==> config.mk <==
export PLATFORM = ihp-sg13g2
export DESIGN_NAME = fetch_unit
export DESIGN_NICKNAME = d
export VERILOG_FILES = /design/src/rtl/fetch_unit.sv
export SDC_FILE = /design/constraint.sdc
export NUM_CORES = 1
export LEC_CHECK = 0
export BUFFER_PORTS_ARGS = -buffer_cell sg13g2_buf_1
export CORE_UTILIZATION = 40
export DETAILED_ROUTE_END_ITERATION = 16
export PLACE_DENSITY_LB_ADDON = 0.15
export RECOVER_POWER = 100
export SLEW_MARGIN = 20
export SYNTH_ARGS = -nofsm -noshare
export SYNTH_HDL_FRONTEND = slang
export SYNTH_SLANG_ARGS = --single-unit
==> constraint.sdc <==
create_clock -name clk_i -period 1.85 [get_ports clk_i]
set_input_delay 0.37 -clock clk_i [delete_from_list [all_inputs] [get_ports clk_i]]
set_output_delay 0.37 -clock clk_i [all_outputs]
set_load 0.01 [all_outputs]
==> src/rtl/fetch_unit.sv <==
// fetch_unit: PC, single-outstanding imem request/ack port, one-entry hold buffer and IF/ID register
module fetch_unit #(
  parameter logic [31:0] RESET_PC = 32'h0000_0000,
  parameter logic [31:0] NOP_INST = 32'h0000_0013
) (
  input  logic        clk_i,
  input  logic        rst_ni,
  input  logic [5:0]  stall_i,
  input  logic [5:0]  flush_i,
  input  logic        branch_flag_i,
  input  logic [31:0] branch_target_i,
  output logic        imem_req_o,
  output logic [31:0] imem_addr_o,
  input  logic        imem_ack_i,
  input  logic [31:0] imem_rdata_i,
  output logic [31:0] if_id_pc_o,
  output logic [31:0] if_id_inst_o,
  output logic        if_id_valid_o
);
  typedef enum logic [1:0] {IDLE, WAIT, DROP} state_e;
  state_e      state_q, state_d;
  logic [31:0] pc_q, pc_d, req_addr_q, req_addr_d;
  logic [31:0] buf_pc_q, buf_pc_d, buf_inst_q, buf_inst_d;
  logic [31:0] id_pc_q, id_pc_d, id_inst_q, id_inst_d;
  logic        buf_valid_q, buf_valid_d, id_valid_q, id_valid_d;
  logic        idle, issue, done, park, take_buf, bubble;
  logic        unused;
  assign unused = ^{stall_i[5:2], flush_i[5:2], flush_i[0], branch_target_i[1:0]};
  always_comb begin
    idle        = state_q == IDLE;
    imem_req_o  = idle ? (rst_ni && !stall_i[0] && !buf_valid_q && !branch_flag_i) : 1'b1;
    imem_addr_o = idle ? pc_q : req_addr_q;
    issue       = idle && imem_req_o;
    // a redirect or a DROP state discards whatever returns this cycle
    done        = imem_req_o && imem_ack_i && state_q != DROP && !branch_flag_i;
    park        = done && stall_i[1];
    take_buf    = !branch_flag_i && !flush_i[1] && !stall_i[1] && buf_valid_q;
    bubble      = branch_flag_i || flush_i[1] || (!stall_i[1] && !buf_valid_q && !done);
    state_d     = idle ? ((issue && !imem_ack_i) ? WAIT : IDLE)
                : imem_ack_i ? IDLE
                : (state_q == WAIT && branch_flag_i) ? DROP : state_q;
    pc_d        = branch_flag_i ? {branch_target_i[31:2], 2'b00} : issue ? pc_q + 32'd4 : pc_q;
    req_addr_d  = issue ? pc_q : req_addr_q;
    buf_valid_d = branch_flag_i ? 1'b0 : park ? 1'b1 : take_buf ? 1'b0 : buf_valid_q;
    buf_pc_d    = park ? imem_addr_o : buf_pc_q;
    buf_inst_d  = park ? imem_rdata_i : buf_inst_q;
    id_pc_d     = bubble ? 32'd0 : stall_i[1] ? id_pc_q : buf_valid_q ? buf_pc_q : imem_addr_o;
    id_inst_d   = bubble ? NOP_INST : stall_i[1] ? id_inst_q : buf_valid_q ? buf_inst_q : imem_rdata_i;
    id_valid_d  = bubble ? 1'b0 : stall_i[1] ? id_valid_q : 1'b1;
  end
  always_ff @(posedge clk_i or negedge rst_ni) begin
    if (!rst_ni) begin
      state_q     <= IDLE;
      pc_q        <= RESET_PC;
      req_addr_q  <= RESET_PC;
      buf_valid_q <= 1'b0;
      buf_pc_q    <= 32'd0;
      buf_inst_q  <= NOP_INST;
      id_pc_q     <= 32'd0;
      id_inst_q   <= NOP_INST;
      id_valid_q  <= 1'b0;
    end else begin
      state_q     <= state_d;
      pc_q        <= pc_d;
      req_addr_q  <= req_addr_d;
      buf_valid_q <= buf_valid_d;
      buf_pc_q    <= buf_pc_d;
      buf_inst_q  <= buf_inst_d;
      id_pc_q     <= id_pc_d;
      id_inst_q   <= id_inst_d;
      id_valid_q  <= id_valid_d;
    end
  end
  assign if_id_pc_o    = id_pc_q;
  assign if_id_inst_o  = id_inst_q;
  assign if_id_valid_o = id_valid_q;
endmodule
==> impl_metrics.ini, run 1 <==
[timing]
rsz0062_at_grt = no
relSlewSlack_pct = 87.5
drv_fanout = 1
fin_crit_sh_pct = 94.1
fmax_mhz = 574
final-max-slew-violation-count = 0
setup_viol = 0
skew_ns = 0.00515
max_slew.worst_pin.slew_ns = 0.313
final-hold-violation-count = 0
fin_tns_setup_ns = 0
fin_crit_ns = 1.74

[clock_network]
clk_pin_slew_ns = 0.03
cts_buffers = 49
post-cts-setup-buffers = 0
tritoncts = done
clockBufferDepth = 3
clock_sinks = 188
htreeDepth = 5
cts_root_buffer = buf_8
postCtsHoldBufs = 0
clk_latency_ns = 0.37
cts.repair.resized = 1

[global_routing]
overflow = 0
grtUsagemetal4_pct = 0
metal3_usage_pct = 13.5
track_usage_pct = 7.78
antenna_found_initial = 0
grt_util_metal2_pct = 18.0
grt-busiest-layer = Metal2
grt_pass1_vias = 7475
grt_pass1_wl_um = 50300
grt_max_degree = 17

[yosys]
synth_top_area_share_pct = 57.0
synth_ff_type = dfrbpq_1
yosys-top-cells-area = dfrbpq_1 (57%), mux2_1 (12%), o21ai_1 (7.4%)
yosysWarnings = 1
avgSynthCellArea_um2 = 18.8
synth_cell_types = 31
synthesis.area_um2 = 16200
synth_seq_cells = 188
synthCells = 860
ys_seq_area_share_pct = 57.0
synth_top_cell_by_area = dfrbpq_1

[power_and_ir_drop]
netSwitchingPower_mw = 1.98
clockPowerShare_pct = 33.3
pwr-share-comb_pct = 9.2
p_per_area_nw_per_um2 = 599
internal-power_mw = 9.54
seqPwrFrac_pct = 57.5
power_mw = 11.5
p_sw_share_pct = 17.2
p_leak_nw = 1370
peakVddDrop_mv = 10.8

[run_status]
failed_checks = fanout limit
status = finished, violations left

[placed_design]
hpwl_um = 25400
port_buffers = 162
globalplace.congestion = 0.508

[final_layout]
fin_nets = 1215
mostFrequentLayoutCells = buf_1 (284), dfrbpq_1 (188), o21ai_1 (131)
fillers = 2297
area_delta_synth_final_pct = 19.1
fin_util_pct = 48.8
drive_gt1_share_pct = 5.19
final_common_cell = buf_1
diodes = 0

[drt]
wl_metal2_um = 16800
wirelength_um = 32600
drt_iter0_markers = 264
vias_per_cell = 5.99
wl_metal4_um = 383
ant_nets = 0
wl_metal3_um = 15500
drt_pass1_iterations = 4
post_drt_wl_per_cell_um = 28.7
drc = 0
vias = 6808

[worst_setup_path]
cp.arrival_ns = 1.37
end_kind = primary output
cp-start-kind = register
cp_max_fo = 8
crit_required_ns = 1.48
crit_type = register to primary output

[die]
dieArea_um2 = 55700
coreArea_um2 = 39400
start_util_pct = 41.0
std_cell_rows = 52
die_w_um = 236
ios = 178
dieHeight_um = 236
taps = 0

[worst_hold_path]
min_path_type = input port to register

[job]
maxCapViolCount = 0
==> flip-flops by register name, summed over array words and instances, names as in the netlist <==
register / flops
if_id_inst_o: 32
buf_inst_q: 32
buf_pc_q: 30
pc_q: 30
buf_valid_q: 1
if_id_pc_o: 30
state_q: 2
req_addr_q: 30
if_id_valid_o: 1
==> through the flow <==
stage | worst slack, ns | instances | instance area (µm²) | hold slack (ns)
5_1_grt | 0.0136 | 1137 | 19300 | 0.126
2_1_floorplan | 0.385 | 863 | 16200 | 0.262
3_5_place_dp | 0.104 | 1084 | 17800 | 0.274
6_report | 0.109 | 1137 | 19300 | 0.157
3_3_place_gp | 0.0953 | 1084 | 17800 | 0.270
4_1_cts | 0.0765 | 1137 | 19300 | 0.135
==> Yosys cell counts, types with 9 or more instances <==
cell        n
nor2_1     22
a22oi_1    15
o21ai_1   131
nor2b_1    36
nand3_1    25
nand4_1    12
inv_1      21
buf_1      50
buf_2      13
mux2_1    109
dfrbpq_1  188
nand2_1   103
a21oi_1    42
nor3_1      9
nand2b_1   40
==> power groups by stage <==
stage / Sequential [mW] / Combinational [mW] / Clock [mW]
finish: 6.63 / 1.06 / 3.83
global route: 6.68 / 1.18 / 4.05
CTS: 6.63 / 1.09 / 3.88
detailed placement: 6.67 / 1.08 / 0
global placement: 6.66 / 1.07 / 0
floorplan: 6.60 / 0.767 / 0
==> area by class of cell <==
class                           instances  area, µm²  share of cell area (%)
Sequential cell                       188       9210                    47.8
Clock inverter                          4       21.8                   0.113
Tie cell                                4       29.0                   0.151
Inverter                               21        114                   0.594
Clock buffer                           49       1500                    7.81
Timing Repair Buffer                  291       2170                    11.3
Multi-Input combinational cell        580       6200                    32.2
==> critical path, cell delays in order (launching register included) <==
cell	delay, ns
dfrbpq_1	0.20
nor2_2	0.18
buf_4	0.19
buf_8	0.10
mux2_1	0.21
buf_1	0.12
==> worst paths after layout <==
check / from / end / slack (ns) / depth (start not counted)
max: state_q[1]$_DFFE_PN0P_ / imem_addr_o[25] / 0.11 / 5
min in group asynchronous: rst_ni / buf_pc_q[4]$_DFFE_PN0P_ / 0.42 / 2
max reg2reg: pc_q[9]$_DFFE_PN0P_ / pc_q[23]$_DFFE_PN0P_ / 0.20 / 7
min: imem_ack_i / state_q[1]$_DFFE_PN0P_ / 0.16 / 2
max in group asynchronous: rst_ni / if_id_inst_o[1]$_DFFE_PN1P_ / 0.41 / 6
min reg2reg: if_id_inst_o[9]$_DFFE_PN0P_ / if_id_inst_o[9]$_DFFE_PN0P_ / 0.28 / 2
==> kinds of logic (layout without fill, tap and decap cells) <==
| logic type | Yosys count | in the layout | share of synthesized area [%] |
|---|---|---|---|
| flip-flops | 188 | 188 | 57.0 |
| AND/OR/NAND/NOR | 274 | 274 | 14.7 |
| XOR/XNOR | 2 | 2 | 0.180 |
| multiplexers | 109 | 109 | 12.2 |
| buffers and inverters | 91 | 365 | 4.59 |
| AO/OA/AOI/OAI | 195 | 195 | 11.3 |
| other | 1 | 4 | 0.0449 |
==> layer usage <==
layer	share of wire [%]	vias up
Metal2	51	3057
Metal5	0	-
Metal3	47	67
Metal4	1.2	0
Metal1	-	3684
Power figures use the tool's default switching activity.
==> inputs of run 2 (changes only) <==
- CELL_PAD_IN_SITES_DETAIL_PLACEMENT: unset -> 1
- CELL_PAD_IN_SITES_GLOBAL_PLACEMENT: unset -> 1
==> impl_metrics.ini, run 2 (synthesis results as in run 1) <==
[global_routing]
grt_max_degree = 17
antenna_found_initial = 0
grt_pass1_wl_um = 52600
overflow = 0
track_usage_pct = 8.04
grt_pass1_vias = 7703

[die]
dieHeight_um = 236
taps = 0
start_util_pct = 41.0
die_w_um = 236
ios = 178
dieArea_um2 = 55700
coreArea_um2 = 39400
std_cell_rows = 52

[drt]
wl_metal2_um = 17300
wl_metal4_um = 295
drt_iter0_markers = 230
drc = 0
vias = 6866
wl_metal3_um = 16000
vias_per_cell = 6.04
ant_nets = 0
post_drt_wl_per_cell_um = 29.5
wirelength_um = 33500
drt_pass1_iterations = 4

[worst_setup_path]
cp.arrival_ns = 1.96
cp_max_fo = 8
reg2reg_depth = 7
crit_type = register to register
end_kind = register
crit_required_ns = 2.10
cp-start-kind = register

[timing]
drv_fanout = 1
setup_viol = 0
rsz0062_at_grt = no
fin_crit_ns = 1.70
fin_tns_setup_ns = 0
skew_ns = 0.00708
final-max-slew-violation-count = 0
fmax_mhz = 587
relSlewSlack_pct = 84.3
fin_crit_sh_pct = 92.1
hold_ws_ns = 0.154
final-hold-violation-count = 0
max_slew.worst_pin.slew_ns = 0.395

[placed_design]
hpwl_um = 26400
port_buffers = 162
place_inst = 1083
globalplace.congestion = 0.501

[clock_network]
clk_latency_ns = 0.37
postCtsHoldBufs = 0
tritoncts = done
post-cts-setup-buffers = 0
clockBufferDepth = 3
clock_sinks = 188
htreeDepth = 5
cts_root_buffer = buf_8
clk_pin_slew_ns = 0.03
cts_buffers = 49

[power_and_ir_drop]
peakVddDrop_mv = 10.2
p_leak_nw = 1280
power_mw = 11.5
p_per_area_nw_per_um2 = 601

[final_layout]
area_delta_synth_final_pct = 18.7
drive_gt1_share_pct = 5.28
final_common_cell = buf_1
fin_nets = 1214
mostFrequentLayoutCells = buf_1 (280), dfrbpq_1 (188), o21ai_1 (131)
layout.cells.non_filler = 1136
diodes = 0

[run_status]
status = finished, violations left
failed_checks = fanout limit

[job]
maxCapViolCount = 0

[worst_hold_path]
min_path_type = input port to register
hold-path-cell-count = 3
==> run 2: cell types whose count changed in the layout (fill, tap and decap cells not counted) <==
cell / delta
nor2_2: -1
nor2_1: +1
buf_2: +8
nor4_1: +1
buf_8: -2
buf_4: -3
buf_1: -4
nor4_2: -1
==> run 2: repair_timing <==
action                     in CTS  in global routing
pin swaps                       0                  0
setup endpoints to repair       6                 12
resized for setup               1                  1
==> run 2: worst max-delay path, cell delays in order (launching register included) <==
cell      delay [ns]
dfrbpq_1        0.27
nand4_1         0.24
nor4_1          0.32
buf_2           0.21
buf_1           0.15
nand4_1         0.19
o21ai_1         0.12
a21o_1          0.09
==> run 2: area by class of cell <==
type	count	area (µm²)
inverter	21	114
fill	2599	20200
multi-input combinational	580	6190
clock buffer	49	1500
tie	4	29.0
timing repair buffer	290	2120
clock inverter	4	21.8
sequential	188	9210
==> run 2: final timing paths <==
check	slack, ns	endpoint	start
max	0.15	pc_q[16]$_DFFE_PN0P_	pc_q[2]$_DFFE_PN0P_
max in group asynchronous	0.59	buf_inst_q[2]$_DFFE_PN0P_	rst_ni
min	0.15	pc_q[17]$_DFFE_PN0P_	branch_target_i[17]
min reg2reg	0.28	if_id_inst_o[6]$_DFFE_PN0P_	if_id_inst_o[6]$_DFFE_PN0P_
min in group asynchronous	0.44	if_id_pc_o[6]$_DFFE_PN0P_	rst_ni
max reg2reg	0.15	pc_q[16]$_DFFE_PN0P_	pc_q[2]$_DFFE_PN0P_
==> run 2: through the flow <==
step	cell area (µm²)	setup slack, ns	util [%]
finish	19200	0.146	48.7
global route	19200	0.0108	48.7
CTS	19300	0.0220	48.8
detailed placement	17700	0.0581	44.9
global placement	17700	0.0996	44.9
floorplan	16200	0.385	-
==> run 2: layer usage <==
layer / GRT usage [%] / part of all wire (%) / up-vias
Metal1: - / - / 3671
Metal4: 0.179 / 0.88 / 0
Metal2: 18.5 / 52 / 3160
Metal3: 13.9 / 48 / 35
Metal5: 0 / 0 / -
==> run 2: report_power, final <==
group          internal, mW  total (mW)  switching [mW]
Clock                  2.57        3.85            1.27
Sequential             6.39        6.63           0.242
Combinational         0.575        1.05           0.478
Total                  9.53        11.5            1.99
==> inputs of run 3 (changes only) <==
- CELL_PAD_IN_SITES_DETAIL_PLACEMENT: 1 -> 0
- MAX_ROUTING_LAYER: unset -> Metal4
==> impl_metrics.ini, run 3 (synthesis results as in run 1) <==
[placed_design]
port_buffers = 162
hpwl_um = 25100
place_inst = 1083
place_ws_ns = 0.0881
place_area_um2 = 17700
globalplace.congestion = 0.623

[timing]
setup_viol = 0
rsz0062_at_grt = no
fin_crit_ns = 1.68
skew_ns = 0.00660
fin_crit_sh_pct = 90.7
setup_slack_ns = 0.172
fmax_mhz = 596
max_slew.worst_pin.slew_ns = 0.378
final-max-slew-violation-count = 0
drv_fanout = 1
fin_tns_setup_ns = 0
relSlewSlack_pct = 84.9
final-hold-violation-count = 0

[final_layout]
mostFrequentLayoutCells = buf_1 (284), dfrbpq_1 (188), o21ai_1 (131)
fillers = 2296
regArea_um2 = 9210
area_delta_synth_final_pct = 18.7
layout.cells.non_filler = 1136
drive_gt1_share_pct = 5.02
multiInputGateArea_um2 = 6200
design_area_um2 = 19200
fin_nets = 1214
diodes = 0
final_common_cell = buf_1

[power_and_ir_drop]
peakVddDrop_mv = 6.02
p_leak_nw = 1370
power_mw = 11.5
p_per_area_nw_per_um2 = 600

[worst_setup_path]
cp-start-kind = register
crit_required_ns = 1.48
cp.arrival_ns = 1.31
reg2reg_depth = 7
startpoint = state_q[0]$_DFFE_PN0P_
crit_type = register to primary output
end_kind = primary output
worstReg2RegStart = buf_valid_q$_DFFE_PN0P_
cp_max_fo = 8

[clock_network]
cts_root_buffer = buf_8
clockBufferDepth = 3
htreeDepth = 5
clk_pin_slew_ns = 0.03
post-cts-setup-buffers = 0
tritoncts = done
clock_sinks = 188
clk_latency_ns = 0.37
cts_buffers = 49

[die]
ios = 178
dieHeight_um = 236
start_util_pct = 41.0
taps = 0
die_w_um = 236
coreArea_um2 = 39400
std_cell_rows = 52
dieArea_um2 = 55700

[drt]
vias_per_cell = 5.87
wl_metal3_um = 15400
ant_nets = 0
wl_metal2_um = 16200
drc = 0
drt_pass1_iterations = 4
vias = 6668
drt_iter0_markers = 267
wirelength_um = 31900
wl_metal4_um = 306
post_drt_wl_per_cell_um = 28.1

[worst_hold_path]
hp-start = imem_ack_i
hold-path-cell-count = 2
min_path_type = input port to register

[run_status]
failed_checks = fanout limit
status = finished, violations left

[global_routing]
overflow = 0
antenna_found_initial = 0
track_usage_pct = 10.5
grt_max_degree = 17
grt_pass1_wl_um = 49400
grt_pass1_vias = 7457

[job]
maxCapViolCount = 0
## run 3: what timing repair did
| item | in CTS | in global routing |
|---|---|---|
| gates cloned | 0 | 0 |
| resized for setup | 1 | 2 |
| endpoints found under the setup margin | 6 | 13 |
| hold buffers | 0 | 0 |
## run 3: worst paths after layout
| kind | end | slack [ns] |
|---|---|---|
| min | state_q[1]$_DFFE_PN0P_ | 0.15 |
| min reg2reg | if_id_inst_o[5]$_DFFE_PN0P_ | 0.28 |
| max in group asynchronous | buf_inst_q[6]$_DFFE_PN0P_ | 0.59 |
| max | imem_addr_o[17] | 0.17 |
| min in group asynchronous | if_id_pc_o[6]$_DFFE_PN0P_ | 0.45 |
| max reg2reg | buf_inst_q[8]$_DFFE_PN0P_ | 0.21 |
## run 3: per-stage QoR
step / hold slack [ns] / utilization [%]
final: 0.145 / 48.7
after global placement: 0.269 / 44.9
after detailed placement: 0.274 / 44.9
after global routing: 0.112 / 48.7
after CTS: 0.119 / 48.8
after floorplan: 0.262 / -
## run 3: layout make-up
type                    count  area share [%]
clock inverters             4           0.113
multi-input cells         580            32.3
repair buffers            290            11.0
clock buffers              49            7.83
inverters                  21           0.595
flip-flops and latches    188            48.0
tie cells                   4           0.151
## run 3: where the power goes
| part | internal, mW | switching, mW |
|---|---|---|
| sequential | 6.39 | 0.237 |
| combinational | 0.575 | 0.462 |
| clock | 2.57 | 1.28 |
## run 3: worst max-delay path, cell delays in order, from the launching register on
cell,delay (ns)
dfrbpq_1,0.19
nor2_1,0.09
buf_2,0.15
buf_2,0.17
mux2_1,0.23
buf_1,0.11
## run 3: metal layers
layer | vias to the layer above | part of all wire (%) | GRT usage [%]
Metal4 | 0 | 0.96 | 0.203
Metal2 | 2960 | 51 | 17.2
Metal3 | 32 | 48 | 13.3
Metal1 | 3676 | - | -
Metal5 | - | 0 | -
